[config.mk]
export PLATFORM = asap7
export DESIGN_NAME = instr_fetch_unit
export DESIGN_NICKNAME = d
export VERILOG_FILES = /design/src/rtl/mips_pkg.sv /design/src/rtl/instr_fetch_unit_pc_select.sv /design/src/rtl/instr_fetch_unit.sv
export SDC_FILE = /design/constraint.sdc
export NUM_CORES = 1
export LEC_CHECK = 0
export BUFFER_PORTS_ARGS = -buffer_cell BUFx2_ASAP7_75t_R
export CAP_MARGIN = 20
export CORE_MARGIN = 1
export CORE_UTILIZATION = 50
export CORNER = BC
export CTS_BUF_LIST = BUFx2_ASAP7_75t_R BUFx4_ASAP7_75t_R BUFx8_ASAP7_75t_R
export CTS_CLUSTER_SIZE = 16
export DETAILED_ROUTE_END_ITERATION = 12
export GPL_ROUTABILITY_DRIVEN = 0
export GPL_TIMING_DRIVEN = 0
export PLACE_DENSITY = 0.87
export SYNTH_ARGS = -nofsm -noshare
export SYNTH_HDL_FRONTEND = slang
export SYNTH_SLANG_ARGS = --single-unit
[constraint.sdc]
# times in ps, capacitances in fF
create_clock -name clk -period 437 [get_ports clk]
set_clock_uncertainty 15 [all_clocks]
set_input_delay 87.4 -clock clk [delete_from_list [all_inputs] [get_ports clk]]
set_output_delay 87.4 -clock clk [all_outputs]
set_load 0.5 [all_outputs]
[src/rtl/mips_pkg.sv]
// Shared constants and helpers for the instruction fetch slice.
// Everything here is width-agnostic enough to serve the fetch and decode stages.
package mips_pkg;

  localparam logic [31:0] NOP_INSTR        = 32'h0000_0000;
  localparam int          WORD_BYTES       = 4;
  localparam logic [31:0] DEFAULT_RESET_PC = 32'h0000_0000;

  // Source of the PC for the next edge, in decreasing priority order.
  typedef enum logic [1:0] {
    PC_BRANCH = 2'd0,
    PC_JUMP   = 2'd1,
    PC_HOLD   = 2'd2,
    PC_SEQ    = 2'd3
  } pc_sel_e;

  function automatic logic is_misaligned(input logic [1:0] byte_offset);
    return byte_offset != 2'b00;
  endfunction

endpackage

[src/rtl/instr_fetch_unit_pc_select.sv]
// Next-PC selection: branch > jump > stall > sequential, with forced word
// alignment of redirect targets and detection of misaligned targets.
module pc_select
  import mips_pkg::*;
#(
  parameter int ADDR_WIDTH = 32
) (
  input  logic [ADDR_WIDTH-1:0] pc,
  input  logic                  stall,
  input  logic                  branch_taken,
  input  logic [ADDR_WIDTH-1:0] branch_target,
  input  logic                  jump,
  input  logic [ADDR_WIDTH-1:0] jump_target,
  output logic [ADDR_WIDTH-1:0] next_pc,
  output logic [ADDR_WIDTH-1:0] pc_plus4,
  output logic                  redirect,
  output logic                  misalign
);

  pc_sel_e               sel;
  logic [ADDR_WIDTH-1:0] target;
  logic [ADDR_WIDTH-1:0] target_aligned;

  // Branch wins over jump because it resolves for the older instruction.
  always_comb begin
    sel = PC_SEQ;
    if (branch_taken) begin
      sel = PC_BRANCH;
    end else if (jump) begin
      sel = PC_JUMP;
    end else if (stall) begin
      sel = PC_HOLD;
    end
  end

  always_comb begin
    pc_plus4       = pc + ADDR_WIDTH'(WORD_BYTES);
    target         = (sel == PC_BRANCH) ? branch_target : jump_target;
    target_aligned = {target[ADDR_WIDTH-1:2], 2'b00};
    redirect       = (sel == PC_BRANCH) || (sel == PC_JUMP);
    misalign       = redirect && is_misaligned(target[1:0]);
  end

  always_comb begin
    next_pc = pc_plus4;
    case (sel)
      PC_BRANCH: next_pc = target_aligned;
      PC_JUMP:   next_pc = target_aligned;
      PC_HOLD:   next_pc = pc;
      PC_SEQ:    next_pc = pc_plus4;
      default:   next_pc = pc_plus4;
    endcase
  end

endmodule

[src/rtl/instr_fetch_unit.sv]
// Instruction fetch stage: owns the PC, reads the combinational instruction
// memory and fills the IF/ID pipeline register, honouring stall/flush/redirects.
module instr_fetch_unit
  import mips_pkg::*;
#(
  parameter int                    ADDR_WIDTH = 32,
  parameter logic [ADDR_WIDTH-1:0] RESET_PC   = ADDR_WIDTH'(DEFAULT_RESET_PC)
) (
  input  logic                  clk,
  input  logic                  reset,
  output logic [ADDR_WIDTH-1:0] imem_addr,
  input  logic [31:0]           imem_instr,
  input  logic                  stall,
  input  logic                  flush,
  input  logic                  branch_taken,
  input  logic [ADDR_WIDTH-1:0] branch_target,
  input  logic                  jump,
  input  logic [ADDR_WIDTH-1:0] jump_target,
  output logic [ADDR_WIDTH-1:0] if_id_pc,
  output logic [ADDR_WIDTH-1:0] if_id_pc_plus4,
  output logic [31:0]           if_id_instr,
  output logic                  if_id_valid,
  output logic                  misalign_err,
  output logic [31:0]           fetch_count
);

  logic [ADDR_WIDTH-1:0] pc_q;
  logic [ADDR_WIDTH-1:0] pc_d;
  logic [ADDR_WIDTH-1:0] pc_plus4;
  logic                  redirect;
  logic                  misalign;

  logic [ADDR_WIDTH-1:0] if_id_pc_q,       if_id_pc_d;
  logic [ADDR_WIDTH-1:0] if_id_pc_plus4_q, if_id_pc_plus4_d;
  logic [31:0]           if_id_instr_q,    if_id_instr_d;
  logic                  if_id_valid_q,    if_id_valid_d;
  logic                  misalign_q;
  logic [31:0]           fetch_count_q,    fetch_count_d;

  pc_select #(
    .ADDR_WIDTH(ADDR_WIDTH)
  ) u_pc_select (
    .pc            (pc_q),
    .stall         (stall),
    .branch_taken  (branch_taken),
    .branch_target (branch_target),
    .jump          (jump),
    .jump_target   (jump_target),
    .next_pc       (pc_d),
    .pc_plus4      (pc_plus4),
    .redirect      (redirect),
    .misalign      (misalign)
  );

  // A redirect squashes whatever was fetched this cycle, so it bubbles like a flush.
  always_comb begin
    if_id_pc_d       = if_id_pc_q;
    if_id_pc_plus4_d = if_id_pc_plus4_q;
    if_id_instr_d    = if_id_instr_q;
    if_id_valid_d    = if_id_valid_q;
    fetch_count_d    = fetch_count_q;
    if (redirect || flush) begin
      if_id_pc_d       = '0;
      if_id_pc_plus4_d = '0;
      if_id_instr_d    = NOP_INSTR;
      if_id_valid_d    = 1'b0;
    end else if (!stall) begin
      if_id_pc_d       = pc_q;
      if_id_pc_plus4_d = pc_plus4;
      if_id_instr_d    = imem_instr;
      if_id_valid_d    = 1'b1;
      fetch_count_d    = fetch_count_q + 32'd1;
    end
  end

  always_ff @(posedge clk or posedge reset) begin
    if (reset) begin
      pc_q             <= RESET_PC;
      if_id_pc_q       <= '0;
      if_id_pc_plus4_q <= '0;
      if_id_instr_q    <= NOP_INSTR;
      if_id_valid_q    <= 1'b0;
      misalign_q       <= 1'b0;
      fetch_count_q    <= '0;
    end else begin
      pc_q             <= pc_d;
      if_id_pc_q       <= if_id_pc_d;
      if_id_pc_plus4_q <= if_id_pc_plus4_d;
      if_id_instr_q    <= if_id_instr_d;
      if_id_valid_q    <= if_id_valid_d;
      misalign_q       <= misalign;
      fetch_count_q    <= fetch_count_d;
    end
  end

  assign imem_addr      = pc_q;
  assign if_id_pc       = if_id_pc_q;
  assign if_id_pc_plus4 = if_id_pc_plus4_q;
  assign if_id_instr    = if_id_instr_q;
  assign if_id_valid    = if_id_valid_q;
  assign misalign_err   = misalign_q;
  assign fetch_count    = fetch_count_q;

endmodule

==> metrics, run 1 <==
status=completed; Post-synth ARST share=1.000; die area=slightly below 300 sq um; half-perimeter wire length after detailed placement=2353 microns; CTS tree=done; Filler Cells Inserted=approximately 1.2k; Reg2Reg Depth=7; RSZ-0062 raised after global routing=no; Tmin final=between 200 and 300 ps; Synth warnings=1; Critical-path top delay cell=DFFASRHQNx1; crit path cell chain=OR5x1 -> OR2x2 -> BUFx3 -> BUFx3 -> OR5x1 -> XNOR2x2 -> AO21x1; pin count of the biggest net entering global routing=60; fraction of the mapped netlist area in adder cells=0; final max-slew violation count=0; post-CTS sizing=0; top-level I/O count=264; Final period util=0.6222; I/O Buffers=~260; Avg Inst Size Synth=0.1462 sq um; ratio of cells with drive above 1 in the final layout=0.3703; # rows=between 50 and 60; static leakage=slightly above 0.07 uW; M3 Routed Length=between 1000 and 1500 microns; Initial Util=0.5066; vias after detailed routing=around 9.8k; first-pass GRT wire length=between 4000 and 5000 microns; wirelength, routed=3069 microns; worst setup path class=reg -> reg; clk root buf=BUFx4; Slew HR=0.6503; Area after DPL=between 100 and 150 sq um; Worst Tran Pin Value=around 110 ps; WP data arrival=between 300 and 400 ps; synthesized flop and latch total=roughly 160; vias in the first global route=slightly below 9k; DR WL/cell=about 2.3 microns; CTS Hold Bufs=0; simple-gate share of the synthesized area=0.1272; Power Density=7199 nW/um^2; crit-path max FO=10; Max Cap Violations=0; FF-to-FF setup slack=165 ps; xor/xnor share of the synthesized area=0.05156; total power=approximately 1100 uW; Final Util=0.6575; leading register cell type out of synthesis=DFFASRHQNx1; Total Negative Setup Slacks=0 ps; max incr delay on CP=about 60 ps; HP Class=in -> reg; Detailed Routing Iterations Pass 1=4; post-synthesis cell count=795; Num CTS Buffers=17; Die Y=around 17 microns; peak supply drop=approximately 2.9 mV; crit path from=imem_addr[3]$_DFFE_PP0N_; Critical Path Source Type=register; CP Capture Type=register; share of the yosys chip area belonging to registers=0.5088; r2r startpoint=imem_addr[3]$_DFFE_PP0N_; number of nets in the layout=between 1k and 1.5k; main combinational cell family by area after synthesis=compound AO/OA/AOI/OAI gates; DRC=0; fmax=3.678 GHz; Clock transition at path regs=between 15 and 20 ps; global-route usage over all layers=0.1228; clock buffer depth=2; DR iter-0 viols=170; compound-gate portion of the synthesized area=0.2099; final setup vio count=0; H-tree levels=4; synth unique cells=29; M4 Routed Length=477 microns; Core ar.=around 230 sq um; worst path required time=467 ps; ant diodes=0; die span in x=around 17 microns; Hold Fails Final Rpt=0; Worst setup endpoint=imem_addr[21]$_DFFE_PP0N_; postcts setup bufs=0; worst skew pair latency=60 ps; post-route design area=150.9 sq um; clk sinks=roughly 160; grt ovf=0; Crit Reg-Reg Endpoint=imem_addr[21]$_DFFE_PP0N_; DRT M2 WL=956 microns; area grow syn2layout=29.79%; vias per inst=just over 7; Final ANT Viol Nets=0; synthesized cell area=~120 sq um
## logic make-up after synthesis
family | after synthesis
compound gates | 215
xor+xnor | 37
buf+inv | 225
flops | 156
other cells | 2
simple gates | 160
## flip-flops by register name (all words and copies together), names as in the netlist
register and flops:
if_id_instr 32, if_id_pc 30, misalign_err 1, fetch_count 32
if_id_pc_plus4 30, if_id_valid 1, imem_addr 30
## cells in the final DEF, fill, tap and decap left out, drive strengths merged, types with 10 or more instances in the layout
| cell | n |
|---|---|
| AND2 | 46 |
| AO21 | 61 |
| AO22 | 12 |
| AO32 | 94 |
| BUF | 338 |
| DFFASRHQN | 156 |
| INV | 174 |
| NAND2 | 14 |
| OAI21 | 28 |
| OR2 | 15 |
| OR3 | 35 |
| OR4 | 24 |
| OR5 | 10 |
| TIEHI | 156 |
| XNOR2 | 36 |
## worst min path at each step
stage | start | to | slack [ps] | cells past startpoint
2_1_floorplan | fetch_count[12]$_DFFE_PP0P_ | fetch_count[12]$_DFFE_PP0P_ | 26 | 1
5_1_grt | imem_instr[31] | if_id_instr[31]$_DFFE_PP0P_ | 19 | 2
6_report | imem_instr[31] | if_id_instr[31]$_DFFE_PP0P_ | 21 | 2
4_1_cts | imem_instr[31] | if_id_instr[31]$_DFFE_PP0P_ | 22 | 2
3_5_place_dp | fetch_count[31]$_DFFE_PP0P_ | fetch_count[31]$_DFFE_PP0P_ | 28 | 2
3_3_place_gp | fetch_count[31]$_DFFE_PP0P_ | fetch_count[31]$_DFFE_PP0P_ | 27 | 2
## worst max-delay path: cells and delay by family (launching register included)
kind / cells / cell delay (ps)
buffers and inverters: 2 / 43
xor gates and xnor gates: 1 / 22
and+or+nand+nor: 3 / 101
DFF: 1 / 60
AOI/OAI and AO/OA: 1 / 13
## metal layers
layer / up-vias / GRT usage / share of wire
M3: 1009 / 0.2464 / 0.48
M4: 178 / 0.05072 / 0.16
M2: 5155 / 0.2690 / 0.31
M7: - / 0 / 0
M5: 0 / 0.03801 / 0.048
M1: 3435 / - / -
M6: 0 / 0 / 0
## layout make-up
| cell class | instances | area (sq um) | area share |
|---|---|---|---|
| inverter | 163 | 7.159 | 0.04745 |
| tie | 162 | 7.086 | 0.04697 |
| clock inverter | 14 | 1.954 | 0.01295 |
| multi-input combinational | 412 | 45.17 | 0.2994 |
| clock buffer | 18 | 3.076 | 0.02039 |
| buffer | 62 | 4.709 | 0.03122 |
| tap | 112 | 3.266 | 0.02165 |
| sequential | 156 | 59.14 | 0.3920 |
| timing repair buffer | 258 | 19.30 | 0.1280 |
## cell usage after synthesis (all sizes together) (3+ instances only)
cell type,instances,area share
INV,163,0.061
DFFASRHQN,156,0.51
AO32,94,0.094
BUF,62,0.041
AO21,61,0.046
AND2,46,0.035
XNOR2,36,0.050
OR3,35,0.026
OAI21,28,0.028
OR4,24,0.021
OR2,15,0.011
NAND2,14,0.011
AO22,12,0.014
OR5,10,0.010
AND3,9,0.0068
AO31,7,0.014
AO221,5,0.0063
NOR2,5,0.0038
OA211,4,0.0040
OA21,3,0.0026
## through the flow
stage,hold WS [ps],setup WS [ps],cells
6_report,21.44,165.1,1357
4_1_cts,21.80,166.5,1357
3_3_place_gp,26.70,-49.93,1323
3_5_place_dp,27.64,115.3,1325
5_1_grt,18.96,161.5,1357
2_1_floorplan,25.58,42.01,955
## report_power, final
part | switching [uW] | leakage [uW] | internal (uW)
logic | 119 | 0.0525 | 118
registers | 32.5 | 0.0166 | 386
clock network | 227 | 0.00367 | 204
total | 378 | 0.0727 | 708
No activity file was read; power rests on OpenSTA's default activity.
==> run 2: changes to the inputs <==
clock period = 280 ps   (was 437 ps; I/O delays follow)
==> run 2 against run 1 <==
Net effect:
- via count rose by 1.2%
- total power rose by 58%
- global-route usage increased by 0.43 points
- hold slack worse by 20 ps
- combinational power rose by 63%
- critical endpoint is now imem_addr[19]$_DFFE_PP0N_
- largest power group unchanged
- fmax shrank 1.8%
==> metrics, run 2 (same netlist as run 1, synthesis figures left out) <==
status=completed; half-perimeter wire length after detailed placement=2380 microns (+1.1%); vias per inst=7.058 (-2.0%); max incr delay on CP=60 ps (about the same); pin count of the biggest net entering global routing=58 (-3.3%); Power Density=11100 nW/um^2 (+54%); die span in x=17.25 microns (unchanged); number of nets in the layout=1379 (+3.4%); Initial Util=0.5066 (unchanged); global-route usage over all layers=0.1271 (+0.004278); Reg2Reg Depth=7 (unchanged); worst skew pair latency=62 ps (about the same); post-layout instance count excluding filler cells=1402 (+3.3%); peak supply drop=6.160 mV (+110%); first-pass GRT wire length=4803 microns (+3.1%); top-level I/O count=264 (unchanged); vias in the first global route=9055 (+3.1%); DR iter-0 viols=220 (+29%); Detailed Routing Iterations Pass 1=4 (unchanged); I/O Buffers=256 (unchanged); # rows=56 (unchanged); Critical Path Source Type=register; Num CTS Buffers=17 (unchanged); Critical-path top delay cell=DFFASRHQNx1; Max Cap Violations=0 (unchanged); Tmin final=277.0 ps (+5.108 ps); Hold Fails Final Rpt=0 (unchanged); clk sinks=156 (unchanged); switching pwr=607.8 uW (+61%); final setup vio count=0 (unchanged); crit-path max FO=10 (unchanged); r2r startpoint=imem_addr[3]$_DFFE_PP0N_; Core ar.=229.4 sq um (unchanged); Hold Crit Start=imem_instr[17]; H-tree levels=4 (unchanged); Switching Share=0.3544 (+0.006423); hold endpoint=if_id_instr[17]$_DFFE_PP0P_; vias after detailed routing=9896 (+1.2%); DRC=0 (unchanged); CTS tree=done; combinational share of power=0.224 (+0.006); RSZ-0062 raised after global routing=no; Die Y=17.25 microns (unchanged); clock buffer depth=2 (unchanged); ant diodes=0 (unchanged); worst setup path class=reg -> reg; DR WL/cell=2.266 microns (+0.20%); Worst Tran Pin Value=121.3 ps (+9.346 ps); Slew HR=0.6211 (-0.02921); worst path required time=310 ps (-157 ps); area grow syn2layout=33.00%; Final ANT Viol Nets=0 (unchanged); CP Capture Type=register; most common cell after layout, fill and taps aside=BUFx2; crit path cell chain=OR5x1 -> OR2x2 -> BUFx3 -> BUFx3 -> OR5x1 -> XNOR2x2 -> AO21x1; # placed instances=1325 (unchanged); internal power=1107 uW (+56%); Clock Power Share=0.395 (-0.002); Total Negative Setup Slacks=0 ps (unchanged); Crit Reg-Reg Endpoint=imem_addr[19]$_DFFE_PP0N_; crit path from=imem_addr[3]$_DFFE_PP0N_; grt ovf=0 (unchanged); Clock transition at path regs=17 ps (about the same); hold path cells=3 (+1); HP Class=in -> reg; static leakage=0.07473 uW (+2.7%); total power=1715 uW (+58%); Reg power frac=0.381 (-0.005); final max-slew violation count=0 (unchanged); die area=297.4 sq um (unchanged); WP data arrival=307 ps (+5 ps); ratio of cells with drive above 1 in the final layout=0.3922 (+0.02197); wirelength, routed=3177 microns (+3.5%); Final period util=0.9894 (+0.3671); FF-to-FF setup slack=3 ps (-162 ps); most frequent cells in the layout=358 x BUFx2, 162 x INVx1, 156 x DFFASRHQNx1, 156 x TIEHIx1, 94 x AO32x1; clk root buf=BUFx4; post-route design area=154.6 sq um (+2.5%); fmax=3.610 GHz (-1.8%); Area after DPL=145.8 sq um (unchanged)
## run 2: per-stage QoR
step,hold slack [ps],util,worst slack [ps]
finish,1.702,0.6738,2.976
global route,0.09147,0.6738,1.322
CTS,1.666,0.6700,10.10
detailed placement,27.85,0.6356,-9.546
global placement,26.67,0.6328,-7.935
floorplan,25.58,-,9.085
## run 2: area by class of cell
class,instances,area [sq um]
Clock inverter,15,2.581
Tie cell,162,7.086
Clock buffer,17,2.901
Buffer,62,4.709
Inverter,163,7.159
Sequential cell,156,59.14
Multi-Input combinational cell,412,45.17
Timing Repair Buffer,303,22.58
Fill cell,1171,74.84
Tap cell,112,3.266
## run 2: power groups by stage
stage | clock network [uW] | registers [uW] | logic, uW
after detailed placement | 0 | 667 | 367
after floorplan | 0 | 661 | 245
final | 677 | 654 | 385
after global placement | 0 | 668 | 358
after CTS | 681 | 653 | 378
after global routing | 705 | 656 | 402
## run 2: how the worst max path moves through the flow
stage	endpoint	slack [ps]	cells past startpoint
CTS	imem_addr[19]$_DFFE_PP0N_	10	7
detailed placement	fetch_count[15]$_DFFE_PP0P_	-10	7
finish	imem_addr[19]$_DFFE_PP0N_	3	7
global route	imem_addr[19]$_DFFE_PP0N_	1	7
global placement	fetch_count[18]$_DFFE_PP0P_	-8	7
floorplan	fetch_count[18]$_DFFE_PP0P_	9	7
## run 2: repair_timing
item	in CTS	in global routing
hold buffers	33	12
endpoints found under the hold margin	33	12
setup buffers	0	0
setup endpoints to repair	0	0
resized for setup	0	0
## run 2: worst max-delay path, delay by kind of cell, from the launching register on
family	cells	cell delay, ps
flops	1	60
buf+inv	2	43
xor+xnor	1	22
compound gates	1	14
simple gates	3	102
## run 2: metal layers
layer	up-vias	routed length, microns	global-route usage
M7	-	0	0
M6	0	0	0
M5	2	149	0.04180
M4	174	522	0.05634
M3	1002	1546	0.2530
M2	5194	958	0.2751
M1	3524	-	-
==> run 3: changes to the inputs <==
==> constraint.sdc (replaced) <==
# times in ps, capacitances in fF
create_clock -name clk -period 280 [get_ports clk]
set_clock_uncertainty 15 [all_clocks]
set_input_delay 84 -clock clk [delete_from_list [all_inputs] [get_ports clk]]
set_output_delay 84 -clock clk [all_outputs]
set_load 0.5 [all_outputs]
==> run 3 against run 2 <==
Net effect:
- sequential power about the same
- first-iteration DRC count is 29% higher
- fmax grew 2.1%
- combinational power shrank 4%
- utilization fell by 1.7 points
- die area stayed put
- non-clock buffer count fell by 45
- via count shrank 3.2%
- global-route usage down 0.52 points
- cell area shrank 2.6%
- register-to-register slack improved by 6 ps
- sequential share of layout area up 1.0 points
==> metrics, run 3 (same netlist as run 1, synthesis figures left out) <==
status=completed; static leakage=0.07276 uW (-2.6%); I/O Buffers=256 (unchanged); # rows=56 (unchanged); CP Capture Type=register; r2r startpoint=fetch_count[0]$_DFFE_PP0P_; Hold Crit Start=imem_instr[31]; final setup vio count=0 (unchanged); RSZ-0062 raised after global routing=no; grt ovf=0 (unchanged); number of nets in the layout=1334 (-3.3%); DRC=0 (unchanged); Die Y=17.25 microns (unchanged); worst skew pair latency=61 ps (about the same); Worst Tran Pin Value=123.8 ps (+2.580 ps); Slew HR=0.6130 (-0.008062); Power Density=11140 nW/um^2 (+0.36%); ant diodes=0 (unchanged); most used cell, CP=OR5x1; Critical Path Source Type=register; final hold slack=17.94 ps (+16.24 ps); CTS Hold Bufs=0 (-100%); final max-slew violation count=0 (unchanged); pin count of the biggest net entering global routing=57 (-1.7%); Critical-path top delay cell=DFFASRHQNx1; crit path from=fetch_count[0]$_DFFE_PP0P_; clk root buf=BUFx4; Hold Fails Final Rpt=0 (unchanged); die area=297.4 sq um (unchanged); Area after DPL=146.0 sq um (about the same); vias after detailed routing=9577 (-3.2%); worst path required time=310 ps (about the same); peak supply drop=4.826 mV (-22%); wirelength, routed=3025 microns (-4.8%); DR iter-0 viols=284 (+29%); HP Class=in -> reg; half-perimeter wire length after detailed placement=2361 microns (-0.82%); H-tree levels=4 (unchanged); fmax=3.686 GHz (+2.1%); Initial Util=0.5066 (unchanged); die span in x=17.25 microns (unchanged); postcts setup bufs=0 (unchanged); clk sinks=156 (unchanged); crit path cell chain=OR5x1 -> OR5x1 -> OR3x1 -> BUFx6f -> OR5x1 -> XNOR2x1; area grow syn2layout=29.59%; post-CTS sizing=0 (unchanged); Detailed Routing Iterations Pass 1=4 (unchanged); Clock transition at path regs=17 ps (about the same); first-pass GRT wire length=4627 microns (-3.7%); global-route usage over all layers=0.1219 (-0.005165); CTS tree=done; Tmin final=271.3 ps (-5.694 ps); Final ANT Viol Nets=0 (unchanged); Final period util=0.9690 (-0.02034); vias in the first global route=8816 (-2.6%); ratio of cells with drive above 1 in the final layout=0.3703 (-0.02197); top-level I/O count=264 (unchanged); most common cell after layout, fill and taps aside=BUFx2; Final Util=0.6565 (-0.01728); DR WL/cell=2.229 microns (-1.6%); total power=1677 uW (-2.2%); worst setup path class=reg -> reg; clock buffer depth=2 (unchanged); post-route design area=150.6 sq um (-2.6%); Num CTS Buffers=17 (unchanged); crit-path max FO=10 (unchanged); Max Cap Violations=0 (unchanged); WP data arrival=301 ps (-5 ps); max incr delay on CP=51 ps (-10 ps); most frequent cells in the layout=313 x BUFx2, 162 x INVx1, 156 x DFFASRHQNx1, 156 x TIEHIx1, 94 x AO32x1; vias per inst=7.057 (about the same); Core ar.=229.4 sq um (unchanged)
-- run 3: cell types whose count changed in the layout (fill, tap and decap cells not counted), moves of 2 or more --
cell	delta
INVx2	+3
INVx5	-2
CKINVDCx6p67	-3
BUFx2	-45
-- run 3: metal layers --
metal	vias to the layer above	wire length, microns	global-route usage
M5	0	146	0.03639
M7	-	0	0
M3	901	1464	0.2435
M4	173	484	0.05595
M1	3436	-	-
M2	5067	930	0.2642
M6	0	0	0
-- run 3: critical path, delay by kind of cell, from the launching register on --
family | cells | cell delay (ps)
xor+xnor | 1 | 10
buf+inv | 1 | 18
flops | 1 | 51
simple gates | 4 | 158
-- run 3: power by group --
part | switching (uW) | internal (uW) | leakage [uW]
clock network | 338 | 316 | 0.00351
logic | 186 | 184 | 0.0527
registers | 50.1 | 603 | 0.0166
total | 574 | 1100 | 0.0728
-- run 3: final timing paths --
kind,end,slack (ps),cells after the start
min in group asynchronous,fetch_count[15]$_DFFE_PP0P_,23,2
worst min register to register,fetch_count[31]$_DFFE_PP0P_,27,2
worst min-delay path,if_id_instr[31]$_DFFE_PP0P_,18,2
max in group asynchronous,imem_addr[7]$_DFFE_PP0N_,112,4
worst max register to register,fetch_count[26]$_DFFE_PP0P_,9,6
worst max-delay path,fetch_count[26]$_DFFE_PP0P_,9,6
-- run 3: cell type report --
cell class	count	area (sq um)
fillers	1176	78.80
clock buffers	19	3.149
clock inverters	13	1.516
well taps	112	3.266
flip-flops and latches	156	59.14
tie cells	162	7.086
inverters	163	7.159
repair buffers	258	19.30
multi-input cells	412	45.17
plain buffers	62	4.841
-- run 3: metrics by stage --
stage | setup slack (ps) | std cells | TNS (ps)
6_report | 8.670 | 1357 | 0
4_1_cts | 10.41 | 1357 | 0
3_3_place_gp | -36.17 | 1323 | -2165
5_1_grt | 2.026 | 1357 | 0
2_1_floorplan | -15.75 | 955 | -110.8
3_5_place_dp | -37.90 | 1325 | -936.3
